`src/rtl/types_pkg.sv`:
```
`default_nettype none
// ============================================================================
// Module   : types_pkg
// Brief    : Shared datapath types and the strategy schedule entry format.
// Revision : 1.0
// ============================================================================
package types_pkg;

  localparam int SIG_W = 8;

  typedef logic [SIG_W-1:0] input_signals_t;
  typedef logic [SIG_W-1:0] output_signals_t;
  typedef logic [SIG_W-1:0] parameters_t;

  typedef enum logic [1:0] {
    STRAT_NOP = 2'd0,
    STRAT_XOR = 2'd1,
    STRAT_INV = 2'd2
  } strategy_t;

  localparam int SCHED_DWELL_W = 16;

  typedef struct packed {
    strategy_t                strategy;
    parameters_t              par;
    logic [SCHED_DWELL_W-1:0] dwell;
  } sched_entry_t;

endpackage
`default_nettype wire

```
`src/rtl/strategy_inv.sv`:
```
`default_nettype none
// ============================================================================
// Module   : strategy_inv
// Brief    : Bitwise inversion strategy.
// Revision : 1.0
// ============================================================================
module strategy_inv
  import types_pkg::*;
(
  input  input_signals_t  in,
  output output_signals_t out
);

  assign out = ~in;

endmodule
`default_nettype wire

```
`src/rtl/strategy_mux.sv`:
```
`default_nettype none
// ============================================================================
// Module   : strategy_mux
// Brief    : Combinational selection among the nop/xor/inv strategies.
// Revision : 1.0
// ============================================================================
module strategy_mux
  import types_pkg::*;
(
  input  strategy_t       strategy,
  input  parameters_t     par,
  input  input_signals_t  in,
  output output_signals_t out
);

  output_signals_t w_nop_out;
  output_signals_t w_xor_out;
  output_signals_t w_inv_out;

  strategy_nop u_nop (.in(in), .out(w_nop_out));
  strategy_xor u_xor (.in(in), .par(par), .out(w_xor_out));
  strategy_inv u_inv (.in(in), .out(w_inv_out));

  // Unassigned code 3 falls through to passthrough.
  always_comb begin
    out = w_nop_out;
    case (strategy)
      STRAT_XOR: out = w_xor_out;
      STRAT_INV: out = w_inv_out;
      default:   out = w_nop_out;
    endcase
  end

endmodule
`default_nettype wire

```
`src/rtl/strategy_nop.sv`:
```
`default_nettype none
// ============================================================================
// Module   : strategy_nop
// Brief    : Passthrough strategy.
// Revision : 1.0
// ============================================================================
module strategy_nop
  import types_pkg::*;
(
  input  input_signals_t  in,
  output output_signals_t out
);

  assign out = in;

endmodule
`default_nettype wire

```
`src/rtl/strategy_xor.sv`:
```
`default_nettype none
// ============================================================================
// Module   : strategy_xor
// Brief    : XOR of the input with a parameter word.
// Revision : 1.0
// ============================================================================
module strategy_xor
  import types_pkg::*;
(
  input  input_signals_t  in,
  input  parameters_t     par,
  output output_signals_t out
);

  assign out = in ^ par;

endmodule
`default_nettype wire

```
`src/rtl/strategy_sequencer.sv`:
```
`default_nettype none
// ============================================================================
// Module   : strategy_sequencer
// Brief    : Steps through a programmed table of strategies, each held for
//            its dwell; optional wrap-around enabled by STRATEGY_SEQ_LOOP_EN.
// Revision : 1.0
// ============================================================================
module strategy_sequencer
  import types_pkg::*;
#(
  parameter  int DEPTH = 8,
  localparam int IDX_W = $clog2(DEPTH)
) (
  input  logic            clock,
  input  logic            reset,
  input  input_signals_t  in,
  output output_signals_t out,
  input  logic            cfg_we,
  input  logic [IDX_W-1:0] cfg_addr,
  input  sched_entry_t    cfg_entry,
  input  logic [IDX_W:0]  num_entries,
  input  logic            loop,
  input  logic            start,
  input  logic            stop,
  output logic            busy,
  output logic            done,
  output logic [IDX_W-1:0] cur_idx
);

  localparam logic [0:0]     C_ST_IDLE = 1'b0;
  localparam logic [0:0]     C_ST_RUN  = 1'b1;
  localparam logic [IDX_W:0] C_DEPTH   = (IDX_W + 1)'(DEPTH);

  sched_entry_t             r_table [DEPTH];
  logic [0:0]               r_state;
  logic [0:0]               w_state_nxt;
  logic [IDX_W-1:0]         r_idx;
  logic [IDX_W:0]           r_len;
  logic [SCHED_DWELL_W-1:0] r_dwell;
  strategy_t                r_act_strat;
  parameters_t              r_act_par;
  output_signals_t          r_out;
  logic                     r_done;

  logic                     w_load;
  logic                     w_sample;
  logic                     w_finish;
  logic [IDX_W-1:0]         w_load_idx;
  logic [IDX_W:0]           w_eff_len;
  logic                     w_last;
  logic                     w_loop_ok;
  sched_entry_t             w_entry;
  output_signals_t          w_mux_out;

  assign w_eff_len = (num_entries > C_DEPTH) ? C_DEPTH : num_entries;
  assign w_last    = ({1'b0, r_idx} == (r_len - 1'b1));
  // Table is read only here, so a same-cycle write to this index loads the old value.
  assign w_entry   = r_table[w_load_idx];

`ifdef STRATEGY_SEQ_LOOP_EN
  logic r_loop;

  always_ff @(posedge clock) begin
    if (!reset) begin
      r_loop <= 1'b0;
    end else if (w_sample) begin
      r_loop <= loop;
    end
  end

  assign w_loop_ok = r_loop;
`else
  logic w_unused_loop;

  assign w_unused_loop = loop;
  assign w_loop_ok     = 1'b0;
`endif

  always_ff @(posedge clock) begin
    if (!reset) begin
      r_state <= C_ST_IDLE;
    end else begin
      r_state <= w_state_nxt;
    end
  end

  always_comb begin
    w_state_nxt = r_state;
    w_load      = 1'b0;
    w_sample    = 1'b0;
    w_finish    = 1'b0;
    w_load_idx  = '0;
    case (r_state)
      C_ST_IDLE: begin
        if (start && (w_eff_len != '0)) begin
          w_state_nxt = C_ST_RUN;
          w_load      = 1'b1;
          w_sample    = 1'b1;
        end
      end
      C_ST_RUN: begin
        if (stop) begin
          w_state_nxt = C_ST_IDLE;
        end else if (r_dwell == '0) begin
          if (!w_last) begin
            w_load     = 1'b1;
            w_load_idx = r_idx + 1'b1;
          end else if (w_loop_ok && (w_eff_len != '0)) begin
            w_load   = 1'b1;
            w_sample = 1'b1;
          end else begin
            w_state_nxt = C_ST_IDLE;
            w_finish    = 1'b1;
          end
        end
      end
      default: w_state_nxt = C_ST_IDLE;
    endcase
  end

  always_comb begin
    busy    = (r_state == C_ST_RUN);
    done    = r_done;
    cur_idx = r_idx;
    out     = r_out;
  end

  always_ff @(posedge clock) begin
    if (!reset) begin
      for (int i = 0; i < DEPTH; i++) begin
        r_table[i] <= '0;
      end
    end else if (cfg_we) begin
      r_table[cfg_addr] <= cfg_entry;
    end
  end

  always_ff @(posedge clock) begin
    if (!reset) begin
      r_idx       <= '0;
      r_len       <= '0;
      r_dwell     <= '0;
      r_act_strat <= STRAT_NOP;
      r_act_par   <= '0;
      r_out       <= '0;
      r_done      <= 1'b0;
    end else begin
      r_out  <= w_mux_out;
      r_done <= w_finish;
      if (w_sample) begin
        r_len <= w_eff_len;
      end
      if (w_load) begin
        r_idx       <= w_load_idx;
        r_dwell     <= w_entry.dwell;
        r_act_strat <= w_entry.strategy;
        r_act_par   <= w_entry.par;
      end else if (w_state_nxt == C_ST_IDLE) begin
        r_idx       <= '0;
        r_dwell     <= '0;
        r_act_strat <= STRAT_NOP;
        r_act_par   <= '0;
      end else begin
        r_dwell <= r_dwell - 1'b1;
      end
    end
  end

  strategy_mux u_mux (
    .strategy (r_act_strat),
    .par      (r_act_par),
    .in       (in),
    .out      (w_mux_out)
  );

endmodule
`default_nettype wire

```
`config.mk`:
```
export PLATFORM = asap7
export DESIGN_NAME = strategy_sequencer
export DESIGN_NICKNAME = d
export VERILOG_FILES = /design/src/rtl/types_pkg.sv /design/src/rtl/strategy_inv.sv /design/src/rtl/strategy_mux.sv /design/src/rtl/strategy_nop.sv /design/src/rtl/strategy_xor.sv /design/src/rtl/strategy_sequencer.sv
export SDC_FILE = /design/constraint.sdc
export NUM_CORES = 1
export LEC_CHECK = 0
export BUFFER_PORTS_ARGS = -buffer_cell BUFx2_ASAP7_75t_R
export CAP_MARGIN = 20
export CORE_UTILIZATION = 45
export CORNER = WC
export DETAILED_ROUTE_END_ITERATION = 10
export PLACE_DENSITY = 0.75
export SLEW_MARGIN = 40
export SYNTH_ARGS = -nofsm -noshare
export SYNTH_HDL_FRONTEND = slang
export SYNTH_SLANG_ARGS = --single-unit
```
`constraint.sdc`:
```
# times in ps, capacitances in fF
create_clock -name clock -period 1430 [get_ports clock]
set_input_delay 143 -clock clock [delete_from_list [all_inputs] [get_ports clock]]
set_output_delay 143 -clock clock [all_outputs]
set_load 1 [all_outputs]
```
# Word level (Yosys, flattened, before mapping)
# Memory sizes are Yosys's and may differ from the RTL's.
# Index checks and enable logic that the tools add are counted.
[op_classes] div_mod_pow=0 mul=0 addsub=3 n_mux=31 order_cmp=1 eq_ne=4 bitwise=5 reduce_logical=5 n_shift=0
[op_table] cell="16-bit 2-to-1 mux" n=2
[op_table] cell="26-bit 2-to-1 mux" n=1
[op_table] cell="26-bit OR reduction" n=1
[op_table] cell="3-bit 2-to-1 mux" n=7
[op_table] cell="16-bit zero test" n=1
[op_table] cell="8-bit 2-to-1 mux" n=2
[op_table] cell="8-bit one-hot mux with 2 select lines" n=1
[op_table] cell="16-bit by 1-bit subtractor with 16-bit output (second input constant)" n=1
[op_table] cell="1-bit 2-to-1 mux" n=12
[op_table] cell="8-bit inverter" n=1
[op_table] cell="8-bit bitwise XOR" n=1
[op_table] cell="1-bit one-hot mux with 2 select lines" n=3
[op_table] cell="3-bit by 4-bit == test with 1-bit output" n=1
[op_table] cell="4-bit > comparator (second input constant)" n=1
[op_table] cell="2-bit 2-to-1 mux" n=2
[op_table] cell="4-bit 2-to-1 mux" n=1
[op_table] cell="4-bit nonzero test" n=1
[op_table] cell="4-bit OR reduction" n=1
[op_table] cell="4-bit by 1-bit subtractor with 4-bit output (second input constant)" n=1
[op_table] cell="3-bit by 1-bit adder with 3-bit output (second input constant)" n=1
[op_table] cell="1-bit inverter" n=3
[op_table] cell="2-bit by 1-bit == test with 1-bit output (second input constant)" n=1
[op_table] cell="2-bit == test (second input constant)" n=1
[op_table] cell="2-bit by 1-bit != test with 1-bit output (second input constant)" n=1
[op_table] cell="1-bit logical AND" n=1
[word_totals] reg_bits=43 word_cells=58 rom_bits=0 latch_bits=0 output_inout_bits=13 ram_bits=208 mem_count=1 input_bits=47
[memory_table] memory="r_table" words=8 width=26 read_ports=1 rd_ports_with_merged_regs=0 wr=8 line_no="strategy_sequencer.sv:34" rtl="sched_entry_t r_table [DEPTH];"

# Depth between registers and ports, before layout
# Gate-level depths: netlist of run 1.
[depth] ltp_word=8 depth_mapped=9 depth_no_buf=7

# Hierarchy
# Synthesis of run 1 repeated with hierarchy kept, for this count alone.
[unflattened] cells_unflattened=1593 area_unflattened_um2=188.388
[by_module_without_submodules] module="strategy_sequencer" seq_area_each_um2=73.192 n_inst=1 cells_per_inst=1516 area_each_um2=180.850
[by_module_without_submodules] module="strategy_mux" seq_area_each_um2=0.000 n_inst=1 cells_per_inst=53 area_each_um2=4.972
[by_module_without_submodules] module="strategy_xor" seq_area_each_um2=0.000 n_inst=1 cells_per_inst=8 area_each_um2=1.400
[by_module_without_submodules] module="strategy_inv" seq_area_each_um2=0.000 n_inst=1 cells_per_inst=8 area_each_um2=0.583
[by_module_without_submodules] module="strategy_nop" seq_area_each_um2=0.000 n_inst=1 cells_per_inst=8 area_each_um2=0.583

# Worst setup path before layout of run 1
# Ideal clock, no wire load.
[synth_path] kind="register to register" start="register r_dwell[0]" end="register r_act_par[4]" t_arrival_ps=461.5 setup_time_ps=29.8 n_path_buf=2 required_ps=1400.2 synth_period_minus_slack_ps=491.4 stages_incl_launch_ff=10 slack_ps=938.6 cell_sequence="DFFHQNx1 AND4x2 AND4x2 NAND2x2 BUFx12f BUFx4f OR3x1 AO32x1 AO21x1 OAI21x1"
[synth_via] elab_chain_len=6 word_cells_on_any_way=13 cone_classes="eq/ne (1); mux (10); reduce/logical (1); memory (1)"
[synth_lines] element="start: declaration" line_no="strategy_sequencer.sv:39" rtl="logic [SCHED_DWELL_W-1:0] r_dwell;"
[synth_lines] element="start signal: assignment" line_no="strategy_sequencer.sv:155" rtl="r_dwell <= w_entry.dwell;"
[synth_lines] element="start signal: assignment" line_no="strategy_sequencer.sv:164" rtl="r_dwell <= r_dwell - 1'b1;"
[synth_lines] element="16-bit zero test (*)" line_no="strategy_sequencer.sv:104" rtl="end else if (r_dwell == '0) begin"
[synth_lines] element="3-bit 2-to-1 mux" line_no="strategy_sequencer.sv:104"
[synth_lines] element="3-bit 2-to-1 mux" line_no="strategy_sequencer.sv:102" rtl="if (stop) begin"
[synth_lines] element="3-bit 2-to-1 mux" line_no="strategy_sequencer.sv:93" rtl="case (r_state)"
[synth_lines] element="memory read 8 x 26 bit"
[synth_lines] element="8-bit 2-to-1 mux" line_no="strategy_sequencer.sv:153" rtl="if (w_load) begin"
[synth_lines] element="end signal: assignment" line_no="strategy_sequencer.sv:157" rtl="r_act_par <= w_entry.par;"
[synth_lines] element="end: declaration" line_no="strategy_sequencer.sv:41" rtl="parameters_t r_act_par;"
# Every way passes the cells marked *; elsewhere a longest branch is shown, timed or not.
# A chain may end at the register's enable or synchronous reset.

# Final worst setup path of run 1
[layout_path] start="register r_idx[0] (netlist: cur_idx[0])" end="output cur_idx[0]"
[layout_lines] element="start: declaration" line_no="strategy_sequencer.sv:37" rtl="logic [IDX_W-1:0] r_idx;"
[layout_lines] element="start signal: assignment" line_no="strategy_sequencer.sv:154" rtl="r_idx <= w_load_idx;"
[layout_lines] element="end: declaration" line_no="strategy_sequencer.sv:27" rtl="output logic [IDX_W-1:0] cur_idx"
# No word-level cell between the ends.

==> reports/results.tsv, run 1 <==
metric	value	unit
status	finished clean	
post-synthesis xor/xnor area fraction	2.006	%
Vias	13680	
simple-gate area share of the yosys netlist	23.12	%
syn_area_per_cell	0.1189	um2
Final Cycle Share	50.08	%
CORE AREA	402.4	um2
CP max-delay cell	DFFHQNx3	
post-synthesis sequential area ratio	39.80	%
dpl ws	806.3	ps
post_cts resized	0	
# H-tree levels	1	
CTS root buffer	BUFx4	
crit-path cells	INVx4 -> BUFx2 -> BUFx2	
final hold vios	0	
1st-pass router iterations	4	
CTS Buffer Depth	3	
max-slew violation count	0	
die area	493.6	um2
Cell Rows	74	
# diodes	0	
area grow syn2layout	8.205	%
fin cells	1750	
DRC viols	0	
adder-cell share of the synthesized area	0	%
GPL Wtd Cong	0.5525	
Post-DRT Antenna Nets	0	
grt total ovfl	0	
largest net degree at the start of global routing	106	
Hold Crit Class	in -> reg	
P_leak	2768	nW
clock period minus final worst setup slack	716.1	ps
GRT Total Usage	9.887	%
largest family of logic cells by synthesized area	compound AO/OA/AOI/OAI gates	
R2R cell count	9	
Main synth FF type	DFFHQNx1	
Final HPWL DP	2350	um
Largest stage delay, worst path	155	ps
Final WS setup	713.9	ps
Synth Instances	1547	
post-layout util	49.45	%
FMAX	1396	MHz
Initial Utilization	45.70	%
clk slew on worst S/H paths	25	ps
Pwr Density	1829	mW/mm2
hold buffer count at cts	0	
Num CTS Buffers	31	
WL per Instance	2.352	um
Netlist cell types	31	
# Post-CTS Setup Buffers	0	
RSZ-0062 raised after global routing	false	
crit path max fanout	50	
vias per inst	7.819	
global-route wire length before repair	6262	um
final setup fails	0	
Setup crit start kind	flip-flop	
DIE WIDTH	22.22	um
Async S/R FF share, synth	0	%
initial drt markers	354	
Max-cap violations	0	
number of global-route vias before repair	11870	
Fill cells	1970	
setup_tns	0	ps
commonest cells after routing, fill and taps aside	AO21x1 (260), DFFHQNx1 (250), AND3x1 (230), INVx1 (229), OA21x2 (94)	
synthesis warning total	1	
Die Span Y	22.22	um
worst endpoint data arrival time	573	ps
IO Pins	60	
Peak VDD IR	0.0006091	V
TritonCTS clock tree	done	
PortBufs	58	
Post-Syn Area	183.9	um2
CTS sink cnt	251	
Worst setup EP type	output pin	
Required @ worst endpoint	1287	ps
Compound-Gate Fraction of Synth Area	24.58	%
Hold Path Depth	2	
DP Cell Count	1669	
Post-Route WL	4116	um
clk_skew	12.61	ps
ratio of cells with drive above 1 in the final layout	25.47	%
clock latency on the worst-skew pair	150	ps
syn nets	1594	
most common cell after layout, fill and taps aside	AO21x1	
#FFs+latches synth	251	
most used cell, CP	BUFx2	
Worst Tran Pin Value	239.5	ps
Max-slew headroom	25.16	%
crit path kind	reg -> out	
post-layout net count	1625	
[where the power goes]
part | internal [W] | switching, W | leakage [nW]
Clock | 0.0000795 | 0.0000577 | 144
Combinational | 0.0000233 | 0.0000270 | 1980
Sequential | 0.000171 | 0.00000305 | 644
Total | 0.000273 | 0.0000878 | 2770
[layer usage]
metal | wire, um | global-route usage, %
M2 | 1562 | 25.39
M5 | 100 | 1.720
M6 | 3 | 0
M3 | 1842 | 18.45
M7 | 0 | 0
M4 | 606 | 2.865
[critical path, delay by kind of cell, from the launching register on]
| kind | cells | cell delay (ps) |
|---|---|---|
| DFF | 1 | 155 |
| buffers and inverters | 3 | 213 |
[worst paths after layout]
check / to / slack [ps] / from
max: cur_idx[0] / 714 / cur_idx[0]
min reg2reg: r_act_par[2] / 77 / r_act_par[2]
min: r_table[3][20] / 41 / cfg_entry[20]
max reg2reg: r_dwell[2] / 811 / cur_idx[0]
[area by class of cell]
type                            instances  area [um2]  share of cell area (%)
Clock buffer                           57       8.019                   4.030
Inverter                              231       10.18                   5.114
Multi-Input combinational cell        949       91.45                   45.95
Timing Repair Buffer                  114       11.82                   5.942
Tap cell                              148       4.316                   2.169
Sequential cell                       251       73.22                   36.79
[cells in the mapped netlist (22+ instances only)]
master	count	area share [%]
INVx1	230	5.5
AND3x1	230	11
BUFx2	103	4.1
AO32x1	26	1.6
AO21x1	262	12
OA21x2	94	5.2
AND2x2	24	1.1
OR2x2	80	3.8
AOI221x1	26	2.9
NAND2x1	40	1.9
XNOR2x2	22	1.9
OR3x1	86	4.1
DFFHQNx1	251	40
[registers in the layout, summed over array words and instances, names as in the netlist]
| register | cells |
|---|---|
| r_act_strat | 2 |
| busy | 1 |
| done | 1 |
| cur_idx | 3 |
| out | 8 |
| r_len | 4 |
| r_table | 208 |
| r_dwell | 16 |
| r_act_par | 8 |
[kinds of logic after synthesis]
kind of cell	Yosys count
AND/OR/NAND/NOR	481
flip-flops	251
buffers and inverters	347
XOR/XNOR	23
AO/OA/AOI/OAI	445
[per-stage QoR]
step,hold slack (ps),area (um2),total power (W)
final,41.39,199.0,0.0003639
after global routing,30.78,199.0,0.0003732
after CTS,36.12,194.8,0.0003625
after detailed placement,77.35,186.8,0.0002296
after global placement,76.58,185.3,0.0002277
after floorplan,73.59,183.9,0.0002216
Power figures use the tool's default switching activity.
==> run 2, diff against run 1 <==
--- a/config.mk
+++ b/config.mk
@@ -10,7 +10,7 @@
 export CORE_UTILIZATION = 45
 export CORNER = WC
 export DETAILED_ROUTE_END_ITERATION = 10
-export PLACE_DENSITY = 0.75
+export PLACE_DENSITY = 0.78
 export SLEW_MARGIN = 40
 export SYNTH_ARGS = -nofsm -noshare
 export SYNTH_HDL_FRONTEND = slang
==> constraint.sdc (replaced) <==
# times in ps, capacitances in fF
create_clock -name clock -period 630 [get_ports clock]
set_input_delay 63 -clock clock [delete_from_list [all_inputs] [get_ports clock]]
set_output_delay 63 -clock clock [all_outputs]
set_load 1 [all_outputs]
==> reports/results.tsv, run 2 (synthesis gave the netlist of run 1 again) <==
metric	value	unit	change
status	finished clean		unchanged
grt total ovfl	0		unchanged
Worst Tran Pin Value	192.1	ps	was 239.5 ps
worst endpoint data arrival time	519	ps	was 573 ps
number of global-route vias before repair	12570		was 11870
TritonCTS clock tree	done		unchanged
Hold Slack	13.12	ps	was 41.39 ps
post-layout util	50.36	%	was 49.45%
Largest stage delay, worst path	130	ps	was 155 ps
max-slew violation count	0		unchanged
CP delay by family, top	buffers and inverters		unchanged
ratio of cells with drive above 1 in the final layout	28.89	%	was 25.47%
GRT Total Usage	10.07	%	was 9.887%
CTS root buffer	BUFx4		unchanged
clk_skew	15.10	ps	was 12.61 ps
DIE WIDTH	22.22	um	unchanged
P_leak	2773	nW	was 2768 nW
final setup fails	0		unchanged
clk slew on worst S/H paths	24	ps	was 25 ps
max FFs per register	208		unchanged
DRC viols	0		unchanged
initial drt markers	431		was 354
DR WL M4	538	um	was 606 um
# Post-CTS Setup Buffers	0		unchanged
post-layout net count	1705		was 1625
Vias	13940		was 13680
Final HPWL DP	2506	um	was 2350 um
crit path kind	reg -> out		unchanged
WL per Instance	2.283	um	was 2.352 um
# H-tree levels	1		unchanged
Max-cap violations	0		unchanged
area grow syn2layout	10.20	%	was 8.205%
vias per inst	7.632		was 7.819
fin cells	1827		was 1750
CORE AREA	402.4	um2	unchanged
Post-DRT Antenna Nets	0		unchanged
crit path max fanout	39		was 50
CTS sink cnt	251		unchanged
Initial Utilization	45.70	%	unchanged
largest net degree at the start of global routing	97		was 106
RSZ-0062 raised after global routing	false		unchanged
Final Cycle Share	92.36	%	
clock latency on the worst-skew pair	153	ps	was 150 ps
Top Registers	r_table: 208 flops, r_dwell: 16 flops		unchanged
clock period minus final worst setup slack	581.9	ps	
Post-Route WL	4171	um	was 4116 um
global-route wire length before repair	6426	um	was 6262 um
CTS Buffer Depth	3		unchanged
crit-path cells	BUFx6f -> INVx3 -> BUFx5 -> BUFx2		was INVx4 -> BUFx2 -> BUFx2
Pwr Density	4019	mW/mm2	was 1829 mW/mm2
Cell Rows	74		unchanged
final hold vios	0		unchanged
Worst setup EP type	output pin		unchanged
DP Cell Count	1674		was 1669
# diodes	0		unchanged
Hold Crit Class	in -> reg		unchanged
commonest cells after routing, fill and taps aside	AO21x1 (260), DFFHQNx1 (250), AND3x1 (230), INVx1 (229), BUFx2 (177)		was AO21x1 (260), DFFHQNx1 (250), AND3x1 (230), INVx1 (229), OA21x2 (94)
Peak VDD IR	0.001400	V	was 0.0006091 V
IO Pins	60		unchanged
Max-slew headroom	39.97	%	was 25.16%
die area	493.6	um2	unchanged
most common cell after layout, fill and taps aside	AO21x1		unchanged
GPL Wtd Cong	0.5619		was 0.5525
FMAX	1719	MHz	
Die Span Y	22.22	um	unchanged
Required @ worst endpoint	567	ps	was 1287 ps
Setup crit start kind	flip-flop		unchanged
PortBufs	58		unchanged
M3 Wirelength	2031	um	was 1842 um
WL M2	1496	um	was 1562 um
setup_tns	0	ps	unchanged
CP max-delay cell	DFFHQNx3		unchanged
Biggest register	r_table		unchanged
1st-pass router iterations	4		unchanged
buffers and inverters on the worst path	4		was 3
FF-to-FF setup slack	66	ps	was 811 ps
Num CTS Buffers	30		was 31
-- run 2: timing repair --
action / in CTS / in global routing
endpoints found under the hold margin: 221 / 1
resized for setup: 0 / 0
hold buffers: 91 / 1
-- run 2: layout make-up --
type | count | area [um2]
fill | 2043 | 199.8
multi-input combinational | 949 | 91.45
sequential | 251 | 73.22
timing repair buffer | 195 | 16.02
inverter | 231 | 10.16
clock buffer | 52 | 7.436
tap | 148 | 4.316
clock inverter | 1 | 0.07290
-- run 2: metal layers --
metal  part of all wire, %  vias to the layer above  GRT usage [%]
M1                       -                     5432              -
M2                      36                     7406          23.73
M3                      49                      997          20.61
M4                      13                      103          2.475
M5                     2.4                        3          2.142
M6                       0                        2              0
M7                   0.048                        -              0
-- run 2: path summary, 6_finish.rpt --
kind                startpoint            end  depth (start not counted)
setup reg to reg    r_dwell[0]    r_dwell[13]                          8
hold / removal    cfg_entry[2]  r_table[1][2]                          4
hold reg to reg   r_act_par[3]   r_act_par[3]                          1
setup / recovery    cur_idx[0]     cur_idx[0]                          4
-- run 2: tightest hold or removal path, stage by stage --
cell and delay (ps):
BUFx2 23, BUFx2 27, BUFx2 38, AO21x1 35
-- run 2: power by group --
part | switching, W | leakage (nW) | internal [W]
clock network | 0.000130 | 135 | 0.000169
logic | 0.0000629 | 1990 | 0.0000554
registers | 0.00000673 | 644 | 0.000387
-- run 2: metrics by stage --
step / setup slack (ps) / power [W] / area (um2)
floorplan: 138.6 / 0.0004997 / 183.9
global placement: 93.39 / 0.0005152 / 186.7
detailed placement: 89.52 / 0.0005166 / 186.9
CTS: 52.21 / 0.0008133 / 201.1
global route: 27.43 / 0.0008336 / 202.7
finish: 48.14 / 0.0008145 / 202.7
